<file path="src/rtl/vram_arbiter.sv">
// ---------------------------------------------------------------------------
// vram_arbiter
//
// Purpose:
//   Shares one single-port synchronous video RAM between two requesters in
//   the pixel_clk domain:
//     - the display pixel fetcher, which has fixed highest priority and is
//       never stalled (at most one read per cycle);
//     - the game-logic/CPU port, a level req / pulse ack handshake that is
//       only served in cycles the display leaves free (and, when BLANK_ONLY
//       is set, only while the display is blanking).
//   The RAM returns read data one cycle after the access, so a one-bit tag
//   remembers who issued the read in flight and steers mem_rdata back to
//   the right requester.
//
// Parameters:
//   ADDR_W       RAM word address width
//   DATA_W       RAM word width
//   BLANK_ONLY   1 = CPU served only while disp_ena==0, 0 = any free cycle
//   STALL_LIMIT  CPU wait cycles after which cpu_starved is raised
//
// Ports:
//   pixel_clk    in   clock, all logic on the rising edge
//   reset        in   synchronous active-high reset
//   disp_ena     in   display-active flag from the VGA timing generator
//   disp_req     in   display read strobe
//   disp_addr    in   display read address
//   disp_rvalid  out  display read data valid, 2 cycles after disp_req
//   disp_rdata   out  display read data
//   cpu_req      in   CPU request level, held until cpu_ack
//   cpu_we       in   CPU write (1) / read (0)
//   cpu_addr     in   CPU address
//   cpu_wdata    in   CPU write data
//   cpu_ack      out  one-cycle completion pulse
//   cpu_rdata    out  CPU read data, valid with cpu_ack on reads
//   cpu_starved  out  sticky flag: a CPU wait reached STALL_LIMIT
//   mem_en       out  RAM access enable
//   mem_we       out  RAM write enable
//   mem_addr     out  RAM address
//   mem_wdata    out  RAM write data
//   mem_rdata    in   RAM read data, valid the cycle after a read
// ---------------------------------------------------------------------------
module vram_arbiter #(
  parameter int ADDR_W      = 16,
  parameter int DATA_W      = 8,
  parameter int BLANK_ONLY  = 0,
  parameter int STALL_LIMIT = 1024
) (
  input  logic              pixel_clk,
  input  logic              reset,
  input  logic              disp_ena,
  input  logic              disp_req,
  input  logic [ADDR_W-1:0] disp_addr,
  output logic              disp_rvalid,
  output logic [DATA_W-1:0] disp_rdata,
  input  logic              cpu_req,
  input  logic              cpu_we,
  input  logic [ADDR_W-1:0] cpu_addr,
  input  logic [DATA_W-1:0] cpu_wdata,
  output logic              cpu_ack,
  output logic [DATA_W-1:0] cpu_rdata,
  output logic              cpu_starved,
  output logic              mem_en,
  output logic              mem_we,
  output logic [ADDR_W-1:0] mem_addr,
  output logic [DATA_W-1:0] mem_wdata,
  input  logic [DATA_W-1:0] mem_rdata
);

  localparam int               CNT_W     = $clog2(STALL_LIMIT + 1);
  localparam logic [CNT_W-1:0] STALL_MAX = CNT_W'(STALL_LIMIT);
  localparam logic [CNT_W-1:0] CNT_ONE   = CNT_W'(1);

  // Read tag values: who owns the read currently returning from the RAM.
  localparam logic TAG_DISP = 1'b0;
  localparam logic TAG_CPU  = 1'b1;

  typedef enum logic [1:0] {
    IDLE    = 2'd0,
    WR_ACK  = 2'd1,
    RD_WAIT = 2'd2,
    RD_ACK  = 2'd3
  } state_e;

  state_e            state_q, state_d;
  logic              rd_vld_q, rd_vld_d;
  logic              rd_tag_q, rd_tag_d;
  logic              disp_rvalid_q, disp_rvalid_d;
  logic [DATA_W-1:0] disp_rdata_q, disp_rdata_d;
  logic              cpu_ack_q, cpu_ack_d;
  logic [DATA_W-1:0] cpu_rdata_q, cpu_rdata_d;
  logic [CNT_W-1:0]  stall_cnt_q, stall_cnt_d;
  logic              cpu_starved_q, cpu_starved_d;

  logic              blank_ok;
  logic              disp_grant;
  logic              cpu_grant;

  // Grant decision for the current cycle. The display wins whenever it asks;
  // the CPU only gets a free cycle while the FSM is idle, and optionally only
  // during blanking. Reset suppresses both grants so the RAM sees no access
  // at all while reset is held.
  always_comb begin
    blank_ok   = (BLANK_ONLY == 0) || !disp_ena;
    disp_grant = disp_req && !reset;
    cpu_grant  = (state_q == IDLE) && cpu_req && !disp_req && blank_ok && !reset;
  end

  // RAM port drive, purely combinational from this cycle's grant. Address and
  // write data are forced to zero when nobody owns the port so the bus is
  // quiet and easy to follow on a waveform.
  always_comb begin
    mem_en    = 1'b0;
    mem_we    = 1'b0;
    mem_addr  = '0;
    mem_wdata = '0;
    if (disp_grant) begin
      mem_en   = 1'b1;
      mem_addr = disp_addr;
    end else if (cpu_grant) begin
      mem_en   = 1'b1;
      mem_we   = cpu_we;
      mem_addr = cpu_addr;
      if (cpu_we) begin
        mem_wdata = cpu_wdata;
      end
    end
  end

  // CPU transaction FSM. A write completes the cycle after its grant; a read
  // waits one cycle for the RAM data, captures it, and acks the cycle after.
  // No new CPU grant is possible outside IDLE, which is what limits write
  // throughput to one per two cycles and reads to one per three.
  always_comb begin
    state_d   = state_q;
    cpu_ack_d = 1'b0;
    unique case (state_q)
      IDLE: begin
        if (cpu_grant) begin
          if (cpu_we) begin
            state_d   = WR_ACK;
            cpu_ack_d = 1'b1;
          end else begin
            state_d = RD_WAIT;
          end
        end
      end
      WR_ACK: begin
        state_d = IDLE;
      end
      RD_WAIT: begin
        state_d   = RD_ACK;
        cpu_ack_d = 1'b1;
      end
      RD_ACK: begin
        state_d = IDLE;
      end
      default: begin
        state_d = IDLE;
      end
    endcase
  end

  // Read return routing. The tag and valid bit describe the read issued last
  // cycle, which is exactly the read whose data is on mem_rdata now, so a
  // display read interleaved with a CPU read can never be mis-delivered.
  // Both read data registers hold their value between deliveries.
  always_comb begin
    rd_vld_d      = disp_grant || (cpu_grant && !cpu_we);
    rd_tag_d      = disp_grant ? TAG_DISP : TAG_CPU;
    if (!rd_vld_d) begin
      rd_tag_d = TAG_DISP;
    end
    disp_rvalid_d = rd_vld_q && (rd_tag_q == TAG_DISP);
    disp_rdata_d  = disp_rdata_q;
    cpu_rdata_d   = cpu_rdata_q;
    if (disp_rvalid_d) begin
      disp_rdata_d = mem_rdata;
    end
    if (rd_vld_q && (rd_tag_q == TAG_CPU)) begin
      cpu_rdata_d = mem_rdata;
    end
  end

  // Starvation monitor. Every idle cycle in which the CPU is asking but is
  // not granted counts as a stall; the count saturates at STALL_LIMIT and is
  // cleared by a grant. Reaching the limit sets a flag that only reset clears.
  always_comb begin
    stall_cnt_d = stall_cnt_q;
    if (cpu_grant) begin
      stall_cnt_d = '0;
    end else if ((state_q == IDLE) && cpu_req && (stall_cnt_q < STALL_MAX)) begin
      stall_cnt_d = stall_cnt_q + CNT_ONE;
    end
    cpu_starved_d = cpu_starved_q || (stall_cnt_d == STALL_MAX);
  end

  // State register. A synchronous reset drops any pending ack or display
  // data-valid; the requester has to re-issue its access afterwards.
  always_ff @(posedge pixel_clk) begin
    if (reset) begin
      state_q       <= IDLE;
      rd_vld_q      <= 1'b0;
      rd_tag_q      <= TAG_DISP;
      disp_rvalid_q <= 1'b0;
      disp_rdata_q  <= '0;
      cpu_ack_q     <= 1'b0;
      cpu_rdata_q   <= '0;
      stall_cnt_q   <= '0;
      cpu_starved_q <= 1'b0;
    end else begin
      state_q       <= state_d;
      rd_vld_q      <= rd_vld_d;
      rd_tag_q      <= rd_tag_d;
      disp_rvalid_q <= disp_rvalid_d;
      disp_rdata_q  <= disp_rdata_d;
      cpu_ack_q     <= cpu_ack_d;
      cpu_rdata_q   <= cpu_rdata_d;
      stall_cnt_q   <= stall_cnt_d;
      cpu_starved_q <= cpu_starved_d;
    end
  end

  assign disp_rvalid = disp_rvalid_q;
  assign disp_rdata  = disp_rdata_q;
  assign cpu_ack     = cpu_ack_q;
  assign cpu_rdata   = cpu_rdata_q;
  assign cpu_starved = cpu_starved_q;

endmodule

</file>
<file path="config.mk">
export PLATFORM = ihp-sg13g2
export DESIGN_NAME = vram_arbiter
export DESIGN_NICKNAME = d
export VERILOG_FILES = /design/src/rtl/vram_arbiter.sv
export SDC_FILE = /design/constraint.sdc
export NUM_CORES = 1
export LEC_CHECK = 0
export BUFFER_PORTS_ARGS = -buffer_cell sg13g2_buf_2
export CAP_MARGIN = 20
export CORE_MARGIN = 22
export CORE_UTILIZATION = 45
export CTS_CLUSTER_SIZE = 5
export DETAILED_ROUTE_END_ITERATION = 8
export MAX_ROUTING_LAYER = Metal4
export PLACE_DENSITY = 0.82
export RECOVER_POWER = 25
export SYNTH_ARGS = -nofsm -noshare
export SYNTH_HDL_FRONTEND = slang
export SYNTH_SLANG_ARGS = --single-unit
export TNS_END_PERCENT = 30
</file>
<file path="constraint.sdc">
create_clock -name pixel_clk -period 4.7 [get_ports pixel_clk]
set_clock_uncertainty 0.2 [all_clocks]
set_input_delay 0.705 -clock pixel_clk [delete_from_list [all_inputs] [get_ports pixel_clk]]
set_output_delay 0.705 -clock pixel_clk [all_outputs]
set_load 0.005 [all_outputs]
</file>
### After elaboration in Yosys (flattened, before gate mapping)

Index checks and enable logic that the tools add are counted.

| word-level totals | value |
|---|---|
| register bits after elaboration | 34 |
| bits of input ports | 54 |
| output and inout bits | 45 |
| logic and storage cells | 52 |

| cells by class | value |
|---|---|
| add/sub/neg operators | 1 |
| order comparisons | 1 |
| eq/ne operators | 5 |
| mux-type cells | 18 |
| bitwise gates (word level) | 2 |
| reduce and logical (&&, ||, !) cells | 16 |

Operators by type and width:

| operator | count |
|---|---|
| 16-bit two-way mux | 2 |
| 8-bit two-way mux | 3 |
| 11-bit two-way mux | 2 |
| 11-bit by 1-bit adder with 11-bit output, second input constant | 1 |
| 11-bit equality test, second input constant | 1 |
| 11-bit less-than comparator, second input constant | 1 |
| 1-bit logical AND | 8 |
| 1-bit two-way mux | 7 |
| 2-bit case mux with 3 select lines | 1 |
| 2-bit equality test, second input constant | 2 |
| 2-bit two-way mux | 2 |
| 2-bit OR reduction | 2 |
| 1-bit zero test | 3 |
| 2-bit by 1-bit equality test with 1-bit output, second input constant | 1 |
| 2-bit zero test | 1 |
| 1-bit logical OR | 2 |
| 2-bit inequality test, second input constant | 1 |
| 1-bit inverter | 2 |
| 1-bit case mux with 2 select lines | 1 |

### Longest topological paths before layout

Gate-level depths: netlist (run 1).

| logic depth | value |
|---|---|
| depth in word-level cells | 8 |
| gate-level depth with buffers | 7 |
| gate-level depth less buffers | 6 |

### Worst setup path before layout (run 1)

No wires, ideal clock.

| path | value |
|---|---|
| path type | input -> output |
| start | in reset |
| end | out mem_addr[10] |
| data arrival time | 1.409 ns |
| data required time | 3.795 ns |
| setup slack | 2.386 ns |
| stages on the path | 6 |
| path buffers | 3 |
| cells stage by stage | buf_1 > nor3_1 > buf_2 > buf_1 > a22oi_1 > inv_1 |

| between the ends | value |
|---|---|
| longest elaborated chain between the ends | 4 |
| elaborated cells between the ends (all ways) | 5 |
| classes of those cells | mux: 2; reduce/logical: 3 |

Ends and longest elaborated chain:

| item | line | text |
|---|---|---|
| start, declared | 50 | `input logic reset,` |
| 1-bit zero test * | 105, 106 |  |
| 1-bit logical AND | 106 | `cpu_grant = (state_q == IDLE) && cpu_req && !disp_req && blank_ok && !reset;` |
| 16-bit two-way mux | 120 | `end else if (cpu_grant) begin` |
| 16-bit two-way mux * | 117 | `if (disp_grant) begin` |
| end, declared | 65 | `output logic [ADDR_W-1:0] mem_addr,` |

Every way passes the cells marked *; elsewhere a longest branch is shown, timed or not.

### Worst setup path in the final report (run 1)

| path | value |
|---|---|
| start | in reset |
| end | out mem_wdata[2] |

| between the ends | value |
|---|---|
| longest elaborated chain between the ends | 4 |
| elaborated cells between the ends (all ways) | 5 |
| classes of those cells | mux: 2; reduce/logical: 3 |

Ends and longest elaborated chain:

| item | line | text |
|---|---|---|
| 1-bit zero test * | 105, 106 |  |
| 1-bit logical AND | 106 |  |
| 8-bit two-way mux | 120 |  |
| 8-bit two-way mux * | 117 |  |
| end, declared | 66 | `output logic [DATA_W-1:0] mem_wdata,` |

Marked as above.

==> flow_summary.ini, run 1 <==
[outcome]
status = complete, no violations

[routing]
wl_metal4_um = 70
wire_per_inst_um = 22.5
wl_mm = 7.84
first_pass_iters = 4
via_per_inst = 4.76
ant_nets = 0
wl_metal3_mm = 3.89
drc = 0
drtIter0Drc = 46
metal2_length_mm = 3.88
vias = 1661

[final_layout]
layout_commonest_cell = buf_2
final_cell_mix = buf_2, nand2_1, dfrbpq_1, tiehi, inv_1
area_delta_synth_final_pct = 40.7
fill_cells = 365
fin_util_pct = 66.7
drive_gt1_share_pct = 27.5
num-nets-final = 399
antennaDiodeCount = 0

[placed_design]
gp_congestion = 0.811
place_hpwl_mm = 6.71
port-buffer-count = 97

[clock_network]
cts_buffers = 9
cts.sinks = 34
cts_resized = 0
cts.hold.buffers_added = 0
cts_buffer_depth = 2
clk_pin_slew_ns = 0.04
cts_tree = built
clk_latency_ns = 0.22
clock-root-buffer = buf_4
cts_max_level = 3
postCtsSetupRepairBufs = 0

[synth]
synth_comb_area_leader = simple AND/OR/NAND/NOR gates
synth-seq-cells = 34
syn_area_mm2 = 0.00313
synth_compound_area_share_pct = 11.8
synth_cell_types = 25
synthFlopType = dfrbpq_1
synth_xor_area_share_pct = 4.64
synth_cells = 202
synthMuxAreaShare_pct = 0.639
ys_seq_area_share_pct = 53.3
synthSimpleGateAreaFrac_pct = 23.7
yosys_warnings = 1
syn_area_per_cell_um2 = 15.5

[timing]
slew_headroom_pct = 81.8
grt_setup_unrepaired = false
tightest_slew_ns = 0.457
period_needed_ns = 2.68
hold_viol_final = 0
fin_setup_tns_ns = 0
fin_crit_sh_pct = 57.1
setup_viol = 0
drv_fanout = 0
slew_violations = 0
fmax_mhz = 373

[critical_path]
path_class = primary input to output pin
r2r-end = cpu_starved
cp-endpoint = mem_wdata[2]
critPathMaxFanout = 8
endpoint_kind = output pin
cp_data_required_time_ns = 3.80
arrival_ns = 1.78
r2r-start = state_q[0]
crit_path_start = reset
setup.worst_path.start_class = primary input
r2r_cells = 6
reg2reg_slack_ns = 2.93

[die]
coreArea_mm2 = 0.00659
initial_core_util_pct = 47.4
die_area_mm2 = 0.0162
io_pins = 99
die-height_um = 127
rows = 21
fp.dieW_um = 127
taps = 0

[pwr]
leakage_nw = 155
ir_worst_vdd_uv = 896
power.density_mw_per_mm2 = 136

[hold_path]
hold_class = register to register

[global_route]
grt_pass1_wl_mm = 11.4
grt_usage_pct = 9.32
grt-ovfl-total = 0
antenna_found_initial = 0
grt_pass1_vias = 1717
grt_max_degree = 9

[flow_run]
cap_violations = 0
kinds of logic after synthesis:
group           Yosys count
simple gates             90
compound gates           37
flops                    34
buf+inv                  29
xor+xnor                 10
mux                       1
other cells               1
power breakdown:
part / internal, mW / switching, mW
Combinational: 0.0258 / 0.0268
Clock: 0.0739 / 0.0696
Sequential: 0.400 / 0.00283
Total: 0.500 / 0.0992
routing by layer:
| layer | track usage, % | vias to the layer above | part of all wire (%) |
|---|---|---|---|
| Metal1 | - | 949 | - |
| Metal2 | 15.5 | 697 | 49 |
| Metal3 | 11.7 | 15 | 50 |
| Metal4 | 0 | 0 | 0.89 |
| Metal5 | - | - | 0 |
worst min path at each step:
stage	end	depth (start not counted)	from
after floorplan	stall_cnt_q[10]	2	stall_cnt_q[10]
after global placement	stall_cnt_q[10]	2	stall_cnt_q[10]
after detailed placement	cpu_rdata[5]	2	cpu_rdata[5]
after CTS	cpu_rdata[5]	2	cpu_rdata[5]
after global routing	cpu_rdata[6]	2	cpu_rdata[6]
final	cpu_rdata[5]	2	cpu_rdata[5]
state kept, by name (all words and copies together) (netlist names):
register and count:
cpu_ack 1, disp_rvalid 1, state_q 2, rd_vld_q 1, disp_rdata 8, cpu_rdata 8, rd_tag_q 1, stall_cnt_q 11
cpu_starved 1
final cells by class:
class	count	area, um^2	share of cell area, %
clock buffer	9	131	2.97
sequential	34	1670	37.9
multi-input combinational	138	1280	29.0
tie	34	247	5.61
inverter	20	109	2.48
clock inverter	6	32.7	0.743
timing repair buffer	108	936	21.3
Yosys cell counts (2+ instances only):
master | number | share of area, %
dfrbpq_1 | 34 | 53
nor2b_1 | 2 | 0.58
and2_1 | 10 | 2.9
nor2_1 | 20 | 4.6
nand3_1 | 5 | 1.5
a21oi_1 | 20 | 5.8
xnor2_1 | 5 | 2.3
buf_1 | 8 | 1.9
nand4_1 | 2 | 0.70
nor3_1 | 7 | 2.0
inv_1 | 20 | 3.5
xor2_1 | 5 | 2.3
a22oi_1 | 16 | 5.6
nand2_1 | 37 | 8.6
metrics by stage:
stage	power, mW	setup WS (ns)	area (um^2)	cells	hold WS [ns]
5_1_grt	0.623	1.91	4400	349	0.118
4_1_cts	0.606	2.01	4420	349	0.101
3_3_place_gp	0.459	2.08	4260	334	0.0721
3_5_place_dp	0.461	2.02	4260	334	0.0896
2_1_floorplan	0.429	2.39	3370	235	0.0616
6_report	0.599	2.02	4400	349	0.0983
worst max-delay path: stages:
cell    delay [ns]
buf_1         0.11
nor3_1        0.40
and2_1        0.20
buf_1         0.15
and2_1        0.12
buf_2         0.08
Note: power is estimated with default switching activity, not from simulation.
==> run 2, diff against run 1 <==
- clock period: 4.7 -> 2.6 ns (I/O delays scaled with it)
==> run 2 against run 1 <==
Against the previous run:
- setup slack worse by 1.5 ns
- final cell count grew 0.57%
- global-route usage is 0.071 points higher
- first-iteration DRC count is 110% higher
- critical path type is now register to output pin
- largest cell class unchanged
==> flow_summary.ini, run 2 (synthesis gave the netlist of run 1 again) <==
[timing]
fmax_mhz = 474
drv_fanout = 0
tightest_slew_ns = 0.341
fin_crit_sh_pct = 81.2
fin_setup_tns_ns = 0
whs_ns = 0.0854
hold_viol_final = 0
period_needed_ns = 2.11
grt_setup_unrepaired = false
slew_violations = 0
slew_headroom_pct = 86.4
setup_viol = 0

[outcome]
status = complete, no violations

[critical_path]
r2r-start = state_q[0]
cpMaxStageDelayCell = nor3_1
crit_chain = nor2_2, nand2_1, nor3_1, buf_1, buf_1, a22oi_1, inv_1, buf_2
max_stage_delay_ns = 0.27
cp_data_required_time_ns = 2.01
crit_buf_inv = 4
endpoint_kind = output pin
critPathMaxFanout = 7
arrival_ns = 1.52
crit_family = buffers and inverters
crit_path_start = state_q[0]
setup.worst_path.start_class = register
cpMostUsedCell = buf_1
path_class = register to output pin

[die]
io_pins = 99
fp.dieW_um = 127
die_area_mm2 = 0.0162
initial_core_util_pct = 47.4
taps = 0
coreArea_mm2 = 0.00659
rows = 21
die-height_um = 127

[global_route]
globalRoutemetal3Util_pct = 11.5
grt-ovfl-total = 0
grt_pass1_wl_mm = 11.5
grt_pass1_vias = 1759
grt_usage_pct = 9.40
top_usage_layer = Metal2
use_metal2_pct = 16.0
grt_max_degree = 9
globalRoutemetal4Util_pct = 0
antenna_found_initial = 0

[placed_design]
place_hpwl_mm = 6.68
gp_congestion = 0.810
port-buffer-count = 97

[routing]
first_pass_iters = 4
drtIter0Drc = 97
via_per_inst = 4.74
vias = 1663
wire_per_inst_um = 22.3
drc = 0
ant_nets = 0
wl_mm = 7.83

[final_layout]
fill_cells = 375
drive_gt1_share_pct = 27.9
regMostFlops = stall_cnt_q
largest_reg_flops = 11
area_delta_synth_final_pct = 41.3
final_cell_mix = buf_2, nand2_1, dfrbpq_1, tiehi, inv_1
num-nets-final = 401
layout_commonest_cell = buf_2
antennaDiodeCount = 0

[clock_network]
postCtsSetupRepairBufs = 0
cts_max_level = 3
clock-root-buffer = buf_4
cts_buffer_depth = 2
cts.hold.buffers_added = 0
cts_buffers = 9
clk_latency_ns = 0.22
cts_tree = built
cts_resized = 0
clk_pin_slew_ns = 0.04
cts.sinks = 34

[hold_path]
hp-start = stall_cnt_q[10]
hold_class = register to register

[flow_run]
cap_violations = 0

[pwr]
ir_worst_vdd_uv = 1390
leakage_nw = 150
power.density_mw_per_mm2 = 245
-- run 2: cell type report --
type	count	area, um^2	area share [%]
tie	34	247	5.59
clock buffer	9	131	2.96
timing repair buffer	110	954	21.6
multi-input combinational	138	1280	28.9
sequential	34	1670	37.7
clock inverter	6	32.7	0.740
inverter	20	109	2.47
-- run 2: through the flow --
step	setup slack, ns	instances	utilization, %	total power, mW	area (um^2)
global placement	0.647	336	64.8	0.830	4270
CTS	0.485	351	67.3	1.09	4440
global route	0.349	351	67.0	1.12	4420
finish	0.489	351	67.0	1.08	4420
detailed placement	0.592	336	64.8	0.833	4270
floorplan	0.915	235	-	0.775	3370
-- run 2: worst paths after layout --
kind | to | slack, ns | cells after the start
max | mem_addr[15] | 0.49 | 8
max reg2reg | cpu_starved | 0.82 | 6
min | stall_cnt_q[10] | 0.09 | 2
min reg2reg | stall_cnt_q[10] | 0.09 | 2
-- run 2: where the power goes --
| part | total [mW] | internal, mW | switching [mW] |
|---|---|---|---|
| logic | 0.0958 | 0.0472 | 0.0485 |
| registers | 0.728 | 0.723 | 0.00480 |
| clock network | 0.260 | 0.133 | 0.126 |
| total | 1.08 | 0.904 | 0.179 |
-- run 2: worst min-delay path, cell delays in order (launching register included) --
cell and delay, ns:
dfrbpq_1 0.18, a21oi_1 0.04, nor2_1 0.03
-- run 2: per-layer routing --
layer | share of wire, % | wire length (um)
Metal2 | 50 | 3880
Metal3 | 49 | 3860
Metal4 | 1.2 | 97
Metal5 | 0 | 0
==> run 3, diff against run 2 <==
- CORE_UTILIZATION: 45 -> 42
- PLACE_DENSITY: 0.82 -> 0.8
- clock period: 2.6 -> 1.9 ns (I/O delays scaled with it)
==> run 3 against run 2 <==
Against the previous run:
- setup slack lost 0.32 ns
- count of clock-buffer cells in the layout is the same
- highest routed layer unchanged
- via count grew 1.4%
- register-to-register slack lost 0.59 ns
- first-iteration DRC count shrank 24%
- largest power group unchanged
- worst hold slack lost 0.038 ns
==> flow_summary.ini, run 3 (synthesis gave the netlist of run 1 again) <==
[outcome]
status = complete, no violations

[critical_path]
critPathMaxFanout = 8
endpoint_kind = output pin
cp_data_required_time_ns = 1.41
r2r-start = state_q[0]
arrival_ns = 1.24
path_class = register to output pin
crit_path_start = state_q[0]
r2r_cells = 6
setup.worst_path.start_class = register

[final_layout]
multiInputGateArea_mm2 = 0.00128
drive_gt1_share_pct = 28.8
regArea_mm2 = 0.00167
num-nets-final = 401
antennaDiodeCount = 0
regMostFlops = stall_cnt_q
layout_commonest_cell = buf_2
area_delta_synth_final_pct = 41.7
largest_reg_flops = 11
final_cell_mix = buf_2, nand2_1, dfrbpq_1, tiehi, inv_1
fill_cells = 394

[hold_path]
hold_class = primary input to register
hp-start = mem_rdata[0]
whs_path_depth = 3

[timing]
grt_setup_unrepaired = false
fin_crit_sh_pct = 91.0
hold_viol_final = 0
fin_setup_tns_ns = 0
period_needed_ns = 1.73
fmax_mhz = 578
slew_violations = 0
tightest_slew_ns = 0.326
setup_viol = 0
drv_fanout = 0
slew_headroom_pct = 87.0

[clock_network]
clk_pin_slew_ns = 0.04
clock-root-buffer = buf_4
cts_buffer_depth = 2
cts_buffers = 9
clk_latency_ns = 0.22
cts_tree = built
postCtsSetupRepairBufs = 0
cts.sinks = 34
cts_max_level = 3

[global_route]
grt_pass1_vias = 1792
antenna_found_initial = 0
grt_pass1_wl_mm = 11.8
grt-ovfl-total = 0
grt_usage_pct = 8.87
grt_max_degree = 9

[die]
rows = 22
die-height_um = 130
die_area_mm2 = 0.0170
coreArea_mm2 = 0.00715
fp.dieW_um = 130
initial_core_util_pct = 43.8
taps = 0
io_pins = 99

[routing]
wl_metal4_um = 58
drtIter0Drc = 74
vias = 1687
first_pass_iters = 4
wl_mm = 7.90
wl_metal3_mm = 3.90
via_per_inst = 4.81
drc = 0
wire_per_inst_um = 22.5
ant_nets = 0
maxUsedRoutingLayer = Metal4
metal2_length_mm = 3.94

[placed_design]
port-buffer-count = 97
place_hpwl_mm = 6.66
gp_congestion = 0.793

[pwr]
ir_worst_vdd_uv = 1850
p_total_mw = 1.48
power.density_mw_per_mm2 = 335
leakage_nw = 189

[flow_run]
cap_violations = 0
[run 3: path summary, 6_finish.rpt]
path	slack [ns]	end
worst min-delay path	0.05	cpu_rdata[0]
worst max-delay path	0.17	mem_addr[5]
worst min register to register	0.10	cpu_rdata[1]
worst max register to register	0.23	stall_cnt_q[8]
[run 3: repair_timing]
action	4_1_cts	5_1_grt
gates resized for setup	0	3
hold buffers	1	0
endpoints found under the setup margin	0	15
endpoints found under the hold margin	1	0
[run 3: cell type report]
| type | instances | area share [%] |
|---|---|---|
| Inverter | 20 | 2.46 |
| Clock buffer | 9 | 2.95 |
| Sequential cell | 34 | 37.6 |
| Timing Repair Buffer | 110 | 21.9 |
| Multi-Input combinational cell | 138 | 28.8 |
| Tie cell | 34 | 5.57 |
| Clock inverter | 6 | 0.737 |
[run 3: where the power goes]
part | total [mW] | internal [mW] | switching, mW
clock network | 0.355 | 0.183 | 0.172
logic | 0.132 | 0.0657 | 0.0663
registers | 0.996 | 0.989 | 0.00661
total | 1.48 | 1.24 | 0.245
[run 3: metrics by stage]
step	setup WS [ns]	instance area, um^2	hold WS [ns]	utilization [%]	instances
finish	0.170	4430	0.0471	62.0	351
detailed placement	0.238	4270	0.0892	59.7	335
floorplan	0.301	3370	0.0616	-	235
global route	0.0375	4430	0.0287	62.0	351
CTS	0.0430	4450	0.0157	62.2	351
global placement	0.277	4270	0.0748	59.7	335
[run 3: critical path: stages (launching register included)]
cell and delay [ns]:
dfrbpq_1 0.21, nor2_2 0.09, nand2_1 0.08, nor3_1 0.14, buf_2 0.16, buf_2 0.14
a22oi_1 0.09, inv_1 0.05, buf_2 0.08
[run 3: per-layer routing]
metal | track usage [%] | up-vias
Metal3 | 11.0 | 19
Metal2 | 14.9 | 715
Metal1 | - | 953
Metal5 | - | -
Metal4 | 0 | 0
